===== config.mk =====
export PLATFORM = ihp-sg13g2
export DESIGN_NAME = f3_offset_ram
export DESIGN_NICKNAME = d
export VERILOG_FILES = /design/src/rtl/f3_offset_ram.sv
export SDC_FILE = /design/constraint.sdc
export NUM_CORES = 1
export LEC_CHECK = 0
export BUFFER_PORTS_ARGS = -buffer_cell sg13g2_buf_2
export CELL_PAD_IN_SITES_DETAIL_PLACEMENT = 0
export CELL_PAD_IN_SITES_GLOBAL_PLACEMENT = 2
export CORE_ASPECT_RATIO = 1.25
export CORE_MARGIN = 22
export CORE_UTILIZATION = 35
export CTS_BUF_LIST = sg13g2_buf_16
export DETAILED_ROUTE_END_ITERATION = 8
export GPL_TIMING_DRIVEN = 0
export PLACE_DENSITY = 0.78
export SLEW_MARGIN = 20
export SYNTH_ARGS = -nofsm -noshare
export SYNTH_HDL_FRONTEND = slang
export SYNTH_SLANG_ARGS = --single-unit

===== constraint.sdc =====
create_clock -name sysclk -period 1.5 [get_ports sysclk]
set_input_delay 0.15 -clock sysclk [delete_from_list [all_inputs] [get_ports sysclk]]
set_output_delay 0.15 -clock sysclk [all_outputs]
set_load 0.01 [all_outputs]

===== src/rtl/f3_offset_ram.sv =====
// f3_offset_ram
//   Offset store behind the GPU's RAM command interface. Keeps one wrapping
//   shift offset per tile row and per tile column of a 2**POS_W square grid.
//   It executes single-cycle shift commands and multi-cycle clears. It also
//   answers combinational offset lookups for the pixel mapper.
//
// Optional feature macro: MOVE_COUNT_EN
//   When defined, move_count counts accepted shifts and saturates at its top
//   value. It is zeroed whenever a clear starts.
//   When undefined, move_count is tied to 0.
//
// Ports
//   sysclk               system clock, all state on posedge
//   rst_n                asynchronous active-low reset
//   ram_write            one-cycle shift command strobe
//   ram_write_pos        row (horizontal=1) or column (horizontal=0) index
//   ram_write_horizontal 1: shift a row, 0: shift a column
//   ram_write_increase   1: offset+1, 0: offset-1 (wrapping)
//   ram_reset            level request to clear every offset
//   offset_pos_x         column index to look up
//   offset_pos_y         row index to look up
//   offset_x             stored offset of column offset_pos_x
//   offset_y             stored offset of row offset_pos_y
//   ram_busy             high while the clear sweep runs; writes are dropped
//   move_count           accepted shifts since the last clear
module f3_offset_ram #(
  parameter int POS_W = 4,
  parameter int CNT_W = 16
) (
  input  logic             sysclk,
  input  logic             rst_n,
  input  logic             ram_write,
  input  logic [POS_W-1:0] ram_write_pos,
  input  logic             ram_write_horizontal,
  input  logic             ram_write_increase,
  input  logic             ram_reset,
  input  logic [POS_W-1:0] offset_pos_x,
  input  logic [POS_W-1:0] offset_pos_y,
  output logic [POS_W-1:0] offset_x,
  output logic [POS_W-1:0] offset_y,
  output logic             ram_busy,
  output logic [CNT_W-1:0] move_count
);

  localparam int DEPTH = 1 << POS_W;
  localparam logic [POS_W-1:0] LAST_IDX = POS_W'(DEPTH - 1);

  typedef enum logic {IDLE, CLEAR} state_t;

  state_t           state_reg, state_next;
  logic [POS_W-1:0] clr_idx_reg, clr_idx_next;
  logic             accept;

  logic [POS_W-1:0] row_off_reg  [DEPTH];
  logic [POS_W-1:0] col_off_reg  [DEPTH];
  logic [POS_W-1:0] row_off_next [DEPTH];
  logic [POS_W-1:0] col_off_next [DEPTH];

  // Control: the clear request always beats a simultaneous shift strobe.
  always_comb begin
    state_next   = state_reg;
    clr_idx_next = clr_idx_reg;
    accept       = 1'b0;
    case (state_reg)
      IDLE: begin
        if (ram_reset) begin
          state_next   = CLEAR;
          clr_idx_next = '0;
        end else begin
          accept = ram_write;
        end
      end
      CLEAR: begin
        // Natural wrap lets a held ram_reset restart the sweep from entry 0.
        clr_idx_next = clr_idx_reg + POS_W'(1);
        if (clr_idx_reg == LAST_IDX && !ram_reset) begin
          state_next = IDLE;
        end
      end
      default: state_next = IDLE;
    endcase
  end

  // Per-entry next values: clear sweep first, otherwise the addressed shift.
  always_comb begin
    for (int i = 0; i < DEPTH; i++) begin
      row_off_next[i] = row_off_reg[i];
      col_off_next[i] = col_off_reg[i];
      if (state_reg == CLEAR && clr_idx_reg == POS_W'(i)) begin
        row_off_next[i] = '0;
        col_off_next[i] = '0;
      end else if (accept && ram_write_pos == POS_W'(i)) begin
        if (ram_write_horizontal) begin
          row_off_next[i] = ram_write_increase ? row_off_reg[i] + POS_W'(1)
                                               : row_off_reg[i] - POS_W'(1);
        end else begin
          col_off_next[i] = ram_write_increase ? col_off_reg[i] + POS_W'(1)
                                               : col_off_reg[i] - POS_W'(1);
        end
      end
    end
  end

  always_ff @(posedge sysclk or negedge rst_n) begin
    if (!rst_n) begin
      state_reg   <= IDLE;
      clr_idx_reg <= '0;
      for (int i = 0; i < DEPTH; i++) begin
        row_off_reg[i] <= '0;
        col_off_reg[i] <= '0;
      end
    end else begin
      state_reg   <= state_next;
      clr_idx_reg <= clr_idx_next;
      for (int i = 0; i < DEPTH; i++) begin
        row_off_reg[i] <= row_off_next[i];
        col_off_reg[i] <= col_off_next[i];
      end
    end
  end

  assign ram_busy = (state_reg == CLEAR);
  assign offset_x = col_off_reg[offset_pos_x];
  assign offset_y = row_off_reg[offset_pos_y];

`ifdef MOVE_COUNT_EN
  logic [CNT_W-1:0] move_count_reg;

  always_ff @(posedge sysclk or negedge rst_n) begin
    if (!rst_n) begin
      move_count_reg <= '0;
    end else if (state_reg == IDLE && ram_reset) begin
      move_count_reg <= '0;
    end else if (accept && move_count_reg != '1) begin
      move_count_reg <= move_count_reg + CNT_W'(1);
    end
  end

  assign move_count = move_count_reg;
`else
  assign move_count = '0;
`endif

endmodule


==> results of run 1 <==
[repair_timing]
action                                  in CTS  in global routing
resized for setup                           14                  9
hold endpoints to repair                     0                  0
endpoints found under the setup margin      37                 65
setup buffers                                3                  1
gates cloned                                 0                  0
pin swaps                                    4                  2
[critical path, cell delays in order (launching register included)]
cell and delay (ns):
dfrbpq_1 0.22, nor3_2 0.15, buf_2 0.13, buf_2 0.13, nand4_1 0.25, buf_2 0.20
mux2_1 0.15, a21o_1 0.12
[cells in the final DEF, fill, tap and decap left out, types with 12 or more instances in the layout]
| master | synthesis | routed |
|---|---|---|
| nand2_1 | 18 | 16 |
| inv_1 | 7 | 12 |
| buf_16 | 0 | 49 |
| nand3_1 | 65 | 65 |
| nor2b_1 | 17 | 17 |
| or3_1 | 19 | 19 |
| dfrbpq_1 | 133 | 133 |
| and2_1 | 54 | 54 |
| mux4_1 | 32 | 32 |
| nor2_1 | 24 | 24 |
| buf_2 | 52 | 82 |
| xor2_1 | 32 | 32 |
| a21oi_1 | 66 | 66 |
| nor3_1 | 100 | 99 |
| and4_1 | 13 | 13 |
| nor4_1 | 30 | 30 |
| nand4_1 | 26 | 26 |
| o21ai_1 | 55 | 55 |
| a21o_1 | 70 | 70 |
| buf_1 | 115 | 158 |
| tielo | 1 | 16 |
| mux2_1 | 75 | 75 |
[routing by layer]
metal   up-vias  GRT usage  wire (um)
Metal5        -          0         24
Metal4        4    0.00352       1800
Metal3      198      0.115      17200
Metal2     3964      0.214      23600
Metal1     4194          -          -
[worst max path at each step]
stage                       startpoint              end  slack [ns]
floorplan                     ram_busy  row_off_reg[17]        0.40
global placement                 rst_n  row_off_reg[56]       -0.74
detailed placement  ram_write_increase  row_off_reg[14]       -0.29
CTS                           ram_busy  col_off_reg[62]       0.008
global route           offset_pos_x[2]      offset_x[2]     0.00006
finish                        ram_busy  row_off_reg[58]        0.04
[stage by stage]
step	instance area [um2]	worst slack [ns]	utilization	hold WS (ns)	std cells
floorplan	17200	0.401	-	0.247	1075
global placement	17300	-0.742	0.358	0.305	1091
detailed placement	17800	-0.285	0.366	0.313	1149
CTS	20100	0.00827	0.414	0.000846	1206
global route	20100	0.0000613	0.415	0.0462	1207
finish	20100	0.0386	0.415	0.0629	1207
[area by class of cell]
type / instances / area [um2]
clock buffer: 49 / 2220
clock inverter: 5 / 27.2
tie: 16 / 116
buffer: 176 / 1470
sequential: 133 / 6520
fill: 2963 / 28300
inverter: 7 / 38.1
timing repair buffer: 78 / 650
multi-input combinational: 743 / 9080
[synth_stat cells, drive strengths merged (3+ instances only)]
master	n	area share
buf	176	0.085
dfrbpq	133	0.38
nor3	100	0.053
mux2	75	0.080
a21o	70	0.052
a21oi	66	0.035
nand3	65	0.035
o21ai	55	0.029
and2	54	0.029
mux4	32	0.071
xor2	32	0.027
nor4	31	0.020
nand4	26	0.017
nor2	25	0.011
nand2	19	0.0083
or3	19	0.014
nor2b	18	0.0098
and4	13	0.011
a22oi	9	0.0057
nand2b	9	0.0048
xnor2	8	0.0068
inv	7	0.0022
nand3b	7	0.0052
or2	6	0.0032
or4	3	0.0026
[where the power goes]
| part | internal [uW] | switching [uW] | total, uW |
|---|---|---|---|
| Sequential | 5030 | 59.4 | 5090 |
| Clock | 4730 | 1640 | 6380 |
| Combinational | 787 | 1030 | 1810 |
| Total | 10600 | 2730 | 13300 |
[cell families after synthesis]
| family | count (synthesis) | synth area share |
|---|---|---|
| flip-flops | 133 | 0.382 |
| buffers and inverters | 183 | 0.0869 |
| XOR/XNOR | 40 | 0.0340 |
| other | 1 | 0.000425 |
| AO/OA/AOI/OAI | 200 | 0.122 |
| multiplexers | 107 | 0.151 |
| AND/OR/NAND/NOR | 396 | 0.224 |
==> results.sh, run 1 <==
export IMPL_cellLeakagePower_uw=1.90
export IMPL_tapCellCount=0
export IMPL_die_y_um=291
export IMPL_placement_rows=65
export IMPL_cts_tree="built"
export IMPL_drv_fanout=1
export IMPL_timing_reg2reg_setup_slack_ns=0.04
export IMPL_hp_class="input port to register"
export IMPL_critical_path_reg2reg_endpoint="row_off_reg[58]"
export IMPL_gp_congestion=0.482
export IMPL_peakVddDrop_mv=9.17
export IMPL_clock_insertion_delay_at_the_later_pin_of_the_skew_report_ns=0.29
export IMPL_layout_drive_gt1_share=0.126
export IMPL_worstMarginPinSlew_ns=0.448
export IMPL_synth_sequential_area_ratio=0.382
export IMPL_global_route_wire_length_before_repair_um=62700
export IMPL_critical_path_startpoint_type="register"
export IMPL_avgRoutedWirePerCell_um=35.3
export IMPL_finalSetupTns_ns=0
export IMPL_die_area_mm2=0.0703
export IMPL_r2r_cells=7
export IMPL_worst_hold_startpoint="ram_reset"
export IMPL_critPathKind="register to register"
export IMPL_cts_htree_levels=5
export IMPL_largest_clock_skew_in_the_final_design_ns=0.00587
export IMPL_grt_remaining_overflow=0
export IMPL_gr_usage_all_layers=0.0804
export IMPL_cts_sinks=133
export IMPL_max_slew_margin_rel=0.822
export IMPL_post_synth_inst_count=1060
export IMPL_nNetsFinal=1222
export IMPL_critPathCaptureType="register"
export IMPL_whs_endpoint="ram_busy"
export IMPL_setup_violations=0
export IMPL_min_delay_path_depth=2
export IMPL_cts_max_path_buffers=3
export IMPL_synthFlopType="dfrbpq_1"
export IMPL_core_mm2=0.0485
export IMPL_synth_ff_latch_count=133
export IMPL_first_pass_iters=4
export IMPL_min_period_over_period=0.974
export IMPL_initial_utilization=0.352
export IMPL_violations="fanout limit"
export IMPL_port_buffer_count=16
export IMPL_root_buffer="buf_16"
export IMPL_drv_slew=0
export IMPL_route_antenna_remaining_nets=0
export IMPL_syn_mean_instance_area_um2=16.1
export IMPL_area_growth_syn_to_fin_pct=17.9
export IMPL_finalHoldViolations=0
export IMPL_setup_repair_after_global_routing_missed_its_margin="false"
export IMPL_status="finished, violations left"
export IMPL_cts_buffers=49
export IMPL_fmax_ghz=0.684
export IMPL_remaining_drc_errors=0
export IMPL_n_antenna_cell=0
export IMPL_synth_yosys_warnings=1
export IMPL_power_total_uw=13300
export IMPL_initial_antenna_violation_count=0
export IMPL_critical_path_max_fanout=8
export IMPL_path_clk_slew_ns=0.02
export IMPL_post_cts_hold_buffer_count=0
export IMPL_routed_wirelength_um=42600
export IMPL_dp_final_hpwl_um=32600
export IMPL_die_width_um=242
export IMPL_maximum_number_of_pins_on_one_net_before_global_route_repair=17
export IMPL_vias_per_cell=6.93
export IMPL_finalWorstPathRequiredPeriod_ns=1.46
export IMPL_synth_cell_types=34
export IMPL_r2r_start="ram_busy"
export IMPL_crit_arrival_ns=1.64
export IMPL_num_io_pins=43
export IMPL_synthesis_area_mm2=0.0171
export IMPL_number_of_global_route_vias_before_repair=8171
export IMPL_max_capacitance_violation_total=0
export IMPL_drt_initial_drc_count=474
export IMPL_pwr_cell_area_mw_per_mm2=660
export IMPL_worst_ep_required_time_ns=1.68
export IMPL_dr_total_vias=8360
No activity file was read; power rests on OpenSTA's default activity.
==> inputs of run 2 (changes only) <==
Settings changed: CORE_UTILIZATION 35 to 46, PLACE_DENSITY 0.78 to 0.95.
==> run 2 against run 1 <==
The run still ends with fanout limit unresolved. Critical endpoint is now offset_x[2]. Cell count is 0.25% lower. First-iteration DRC count grew 30%. Sequential share of layout area grew 0.15 points. Cell area decreased by 0.47%. Utilization grew 14 points. Clock power about the same. Via count grew 1.5%. Register-to-register slack improved by 0.04 ns. Non-clock buffer count is 3 lower. Count of clock-buffer cells in the layout stayed put. Critical path type is now input port to primary output. Combinational power is 3% lower.
==> results.sh, run 2 (synthesis results as in run 1) <==
export IMPL_r2r_start="ram_busy"
export IMPL_hp_class="input port to register"
export IMPL_min_delay_path_depth=2
export IMPL_layout_cells_most_common_list="166 x buf_1, 133 x dfrbpq_1, 99 x nor3_1, 76 x buf_2, 75 x mux2_1"
export IMPL_root_buffer="buf_16"
export IMPL_avgRoutedWirePerCell_um=33.4
export IMPL_die_width_um=216
export IMPL_gr_max_usage_layer="Metal2"
export IMPL_groute_layer_metal2_usage=0.254
export IMPL_metal3WireLength_um=16400
export IMPL_routed_wl_metal4_um=2010
export IMPL_wl_metal2_um=21700
export IMPL_min_period_over_period=0.950
export IMPL_globalRoutemetal4Util=0.00499
export IMPL_initial_antenna_violation_count=0
export IMPL_first_pass_iters=5
export IMPL_critical_path_startpoint_type="input port"
export IMPL_netSwitchingFraction=0.204
export IMPL_placement_rows=56
export IMPL_peakVddDrop_mv=32.8
export IMPL_violations="fanout limit"
export IMPL_worst_ep_required_time_ns=1.35
export IMPL_leading_cell_type_in_the_layout_fill_and_taps_excluded="buf_1"
export IMPL_worst_hold_startpoint="ram_reset"
export IMPL_setup_violations=0
export IMPL_final_seq_area_mm2=0.00652
export IMPL_placed_cells=1148
export IMPL_grt_remaining_overflow=0
export IMPL_status="finished, violations left"
export IMPL_finalHoldViolations=0
export IMPL_global_route_wire_length_before_repair_um=60500
export IMPL_port_buffer_count=16
export IMPL_cellLeakagePower_uw=1.16
export IMPL_cts_tree="built"
export IMPL_cts_max_path_buffers=3
export IMPL_fmax_ghz=0.702
export IMPL_area_taken_by_multi_input_logic_gates_mm2=0.00908
export IMPL_finalWorstPathRequiredPeriod_ns=1.42
export IMPL_tapCellCount=0
export IMPL_nFillCells=1946
export IMPL_whs_endpoint="ram_busy"
export IMPL_critical_path_reg2reg_endpoint="col_off_reg[49]"
export IMPL_critical_path_max_fanout=8
export IMPL_routed_wirelength_um=40200
export IMPL_critPathKind="input port to primary output"
export IMPL_drv_fanout=1
export IMPL_timing_reg2reg_setup_slack_ns=0.08
export IMPL_initial_utilization=0.469
export IMPL_remaining_drc_errors=0
export IMPL_drv_slew=0
export IMPL_largest_clock_skew_in_the_final_design_ns=0.00358
export IMPL_die_y_um=259
export IMPL_die_area_mm2=0.0561
export IMPL_n_antenna_cell=0
export IMPL_clock_insertion_delay_at_the_later_pin_of_the_skew_report_ns=0.29
export IMPL_pwr_cell_area_mw_per_mm2=660
export IMPL_max_slew_margin_rel=0.814
export IMPL_p_comb_frac=0.133
export IMPL_vias_per_cell=7.04
export IMPL_critPathCaptureType="primary output"
export IMPL_dp_final_hpwl_um=30400
export IMPL_layout_drive_gt1_share=0.115
export IMPL_core_mm2=0.0364
export IMPL_maximum_number_of_pins_on_one_net_before_global_route_repair=17
export IMPL_path_clk_slew_ns=0.02
export IMPL_post_cts_hold_buffer_count=0
export IMPL_share_seq_of_total_power=0.386
export IMPL_worstMarginPinSlew_ns=0.466
export IMPL_cts_sinks=133
export IMPL_gp_congestion=0.490
export IMPL_cts_htree_levels=5
export IMPL_number_of_global_route_vias_before_repair=8258
export IMPL_final_util=0.551
export IMPL_groute_layer_metal3_usage=0.135
export IMPL_gr_usage_all_layers=0.0950
export IMPL_area_growth_syn_to_fin_pct=17.3
export IMPL_nNetsFinal=1219
export IMPL_drt_initial_drc_count=617
export IMPL_max_capacitance_violation_total=0
export IMPL_final_cells=1204
export IMPL_r2r_cells=7
export IMPL_dr_total_vias=8482
export IMPL_pwr_share_clk=0.482
export IMPL_switchingPower_uw=2690
export IMPL_setup_repair_after_global_routing_missed_its_margin="false"
export IMPL_cts_buffers=49
export IMPL_num_io_pins=43
export IMPL_crit_arrival_ns=1.27
export IMPL_route_antenna_remaining_nets=0
export IMPL_p_int_uw=10500
==> run 2: cell count changes in the layout (fill, tap and decap cells not counted) <==
cell     before  now
buf_1       158  166
buf_2        82   76
buf_4        11    8
buf_8         3    1
nand2_1      16   18
nand2_2       3    1
==> run 2: layout make-up <==
type	instances	share of cell area
tie	16	0.00580
timing repair buffer	75	0.0290
clock buffer	49	0.111
sequential	133	0.325
clock inverter	5	0.00136
multi-input combinational	743	0.453
buffer	176	0.0726
inverter	7	0.00190
==> run 2: worst max path at each step <==
stage / from / to / slack (ns)
2_1_floorplan: ram_busy / row_off_reg[17] / 0.40
3_3_place_gp: rst_n / row_off_reg[60] / -0.68
3_5_place_dp: ram_write_increase / row_off_reg[18] / -0.20
4_1_cts: ram_busy / row_off_reg[58] / 0.00004
5_1_grt: offset_pos_y[2] / offset_y[3] / 0.0004
6_report: offset_pos_x[0] / offset_x[2] / 0.08
==> run 2: timing repair <==
| item | CTS | global route |
|---|---|---|
| resized for setup | 2 | 7 |
| setup buffers | 0 | 2 |
| pin swaps | 0 | 2 |
| setup endpoints to repair | 4 | 50 |
==> run 2: stage by stage <==
step	setup slack [ns]	hold WS [ns]	setup TNS, ns	total power [uW]	area [um2]
floorplan	0.401	0.247	0	6320	17200
global placement	-0.679	0.305	-82.12	6740	17300
detailed placement	-0.203	0.312	-7.69	6840	17700
CTS	0.0000374	0.0434	0	13200	20000
global route	0.000438	0.0579	0	13600	20000
finish	0.0753	0.0786	0	13200	20000
==> run 2: power groups by stage <==
stage	registers [uW]	logic [uW]	clock network [uW]
2_1_floorplan	5110	1220	0
3_3_place_gp	5140	1600	0
3_5_place_dp	5130	1710	0
4_1_cts	5100	1720	6380
5_1_grt	5110	1920	6560
6_report	5100	1750	6370
==> run 2: per-layer routing <==
metal	part of all wire	vias to the layer above
Metal1	-	4182
Metal5	0.0016	-
Metal3	0.41	261
Metal2	0.54	4033
Metal4	0.050	6
==> run 2: critical path, cell delays in order <==
cell,delay [ns]
buf_2,0.16
buf_2,0.18
buf_2,0.22
mux4_1,0.30
nand3_1,0.06
nand3_1,0.09
buf_2,0.10
==> inputs of run 3 (changes only) <==
Settings changed: BUFFER_PORTS_ARGS -buffer_cell sg13g2_buf_2 to default, CORE_UTILIZATION 46 to 47, DONT_BUFFER_PORTS from default to 1, SKIP_LAST_GASP from default to 1.
==> run 3 against run 2 <==
The flow finishes with violations (hold timing, fanout limit). Flip-flop and latch count stayed put. Die area down 1.7%. First-iteration DRC count decreased by 2.9%. Combinational power is essentially flat. Cell count down 2.9%. Wire length shrank 1.9%. Via count decreased by 1.8%. Sequential share of layout area increased by 0.39 points. Clock skew increased by 0.0025 ns. Sequential power barely moved. Count of clock-buffer cells in the layout stayed put. Largest power group unchanged.
==> results.sh, run 3 (synthesis results as in run 1) <==
export IMPL_status="finished, violations left"
export IMPL_violations="hold timing, fanout limit"
export IMPL_remaining_drc_errors=0
export IMPL_worstMarginPinSlew_ns=0.444
export IMPL_setup_violations=0
export IMPL_area_growth_syn_to_fin_pct=15.9
export IMPL_worst_ep_required_time_ns=1.67
export IMPL_max_slew_margin_rel=0.823
export IMPL_die_y_um=257
export IMPL_r2r_start="ram_busy"
export IMPL_critical_path_startpoint_type="register"
export IMPL_leading_cell_type_in_the_layout_fill_and_taps_excluded="buf_1"
export IMPL_min_period_over_period=0.941
export IMPL_initial_utilization=0.473
export IMPL_port_buffer_count=0
export IMPL_routed_wirelength_um=39400
export IMPL_number_of_global_route_vias_before_repair=7954
export IMPL_avgRoutedWirePerCell_um=33.7
export IMPL_num_io_pins=43
export IMPL_peakVddDrop_mv=8.23
export IMPL_vias_per_cell=7.12
export IMPL_critPathCaptureType="register"
export IMPL_dr_total_vias=8326
export IMPL_first_pass_iters=4
export IMPL_power_total_uw=13200
export IMPL_initial_antenna_violation_count=0
export IMPL_die_area_mm2=0.0551
export IMPL_dp_final_hpwl_um=28700
export IMPL_pwr_cell_area_mw_per_mm2=666
export IMPL_finalWorstPathRequiredPeriod_ns=1.41
export IMPL_holdWs_ns=-0.0191
export IMPL_layout_drive_gt1_share=0.112
export IMPL_drt_initial_drc_count=599
export IMPL_cts_buffers=49
export IMPL_grt_remaining_overflow=0
export IMPL_final_util=0.549
export IMPL_drv_slew=0
export IMPL_cts_tree="built"
export IMPL_gp_congestion=0.484
export IMPL_core_mm2=0.0361
export IMPL_critPathKind="register to register"
export IMPL_root_buffer="buf_16"
export IMPL_clock_insertion_delay_at_the_later_pin_of_the_skew_report_ns=0.29
export IMPL_startpoint="ram_busy"
export IMPL_timing_critical_path_slowest_stage_cell="nor4_2"
export IMPL_critical_path_max_fanout=8
export IMPL_drv_fanout=1
export IMPL_cts_htree_levels=5
export IMPL_global_route_wire_length_before_repair_um=58700
export IMPL_die_width_um=214
export IMPL_path_clk_slew_ns=0.02
export IMPL_crit_arrival_ns=1.58
export IMPL_gr_usage_all_layers=0.0961
export IMPL_tapCellCount=0
export IMPL_finalHoldViolations=3
export IMPL_maximum_number_of_pins_on_one_net_before_global_route_repair=134
export IMPL_placement_rows=56
export IMPL_critical_path_cell_chain="nor4_2 > nand3_1 > buf_4 > mux2_1 > a21o_1"
export IMPL_hp_class="input port to asynchronous set/reset pin"
export IMPL_nNetsFinal=1184
export IMPL_fmax_ghz=0.709
export IMPL_max_capacitance_violation_total=0
export IMPL_route_antenna_remaining_nets=0
export IMPL_largest_clock_skew_in_the_final_design_ns=0.00613
export IMPL_r2r_cells=5
export IMPL_n_antenna_cell=0
export IMPL_layout_cells_most_common_list="140 x buf_1, 132 x dfrbpq_1, 99 x nor3_1, 75 x mux2_1, 70 x a21o_1"
export IMPL_cellLeakagePower_uw=1.15
export IMPL_cts_sinks=133
export IMPL_cts_max_path_buffers=3
export IMPL_setup_repair_after_global_routing_missed_its_margin="false"
export IMPL_crit_path_max_incr_delay_ns=0.41
==> run 3: repair_timing <==
item	CTS	global route
endpoints found under the hold margin	1	0
setup endpoints to repair	27	75
hold buffers	1	0
setup buffers	0	5
pin swaps	1	2
cloned	0	0
gates resized for setup	5	13
==> run 3: layout make-up <==
cell class / count / area (um2)
sequential: 133 / 6520
clock inverter: 5 / 27.2
buffer: 175 / 1460
tie: 16 / 116
clock buffer: 49 / 2220
timing repair buffer: 41 / 332
fill: 1969 / 16300
inverter: 7 / 38.1
multi-input combinational: 743 / 9080
==> run 3: stage by stage <==
step / area [um2] / std cells / TNS [ns] / worst slack [ns]
2_1_floorplan: 17200 / 1075 / 0 / 0.401
3_3_place_gp: 17200 / 1075 / 0 / 0.0612
3_5_place_dp: 17400 / 1110 / -5.78 / -0.201
4_1_cts: 19700 / 1165 / -0.0294 / -0.00802
5_1_grt: 19800 / 1169 / 0 / 0.00377
6_report: 19800 / 1169 / 0 / 0.0889
==> run 3: final timing paths <==
path / endpoint / slack (ns)
worst max-delay path: col_off_reg[45] / 0.09
worst min-delay path: col_off_reg[16] / -0.02
worst max register to register: col_off_reg[45] / 0.09
worst min register to register: col_off_reg[43] / 0.32
max in group asynchronous: row_off_reg[27] / 1.32
min in group sysclk: col_off_reg[9] / 0.12
==> run 3: worst max-delay path: cells and delay by family (launching register included) <==
family                 cells  cell delay [ns]
buffers and inverters      1             0.16
muxes                      1             0.13
and+or+nand+nor            2             0.68
AOI/OAI and AO/OA          1             0.11
DFF                        1             0.22
==> run 3: where the power goes <==
part | internal, uW | switching [uW]
clock network | 4730 | 1630
registers | 5030 | 58.3
logic | 777 | 945
total | 10500 | 2640
==> run 3: metal layers <==
metal / wire, um / GRT usage / share of wire / vias to the layer above
Metal1: - / - / - / 4114
Metal2: 21000 / 0.257 / 0.53 / 3962
Metal3: 16300 / 0.138 / 0.41 / 248
Metal4: 2070 / 0.00309 / 0.052 / 2
Metal5: 3 / 0 / 0.000076 / -
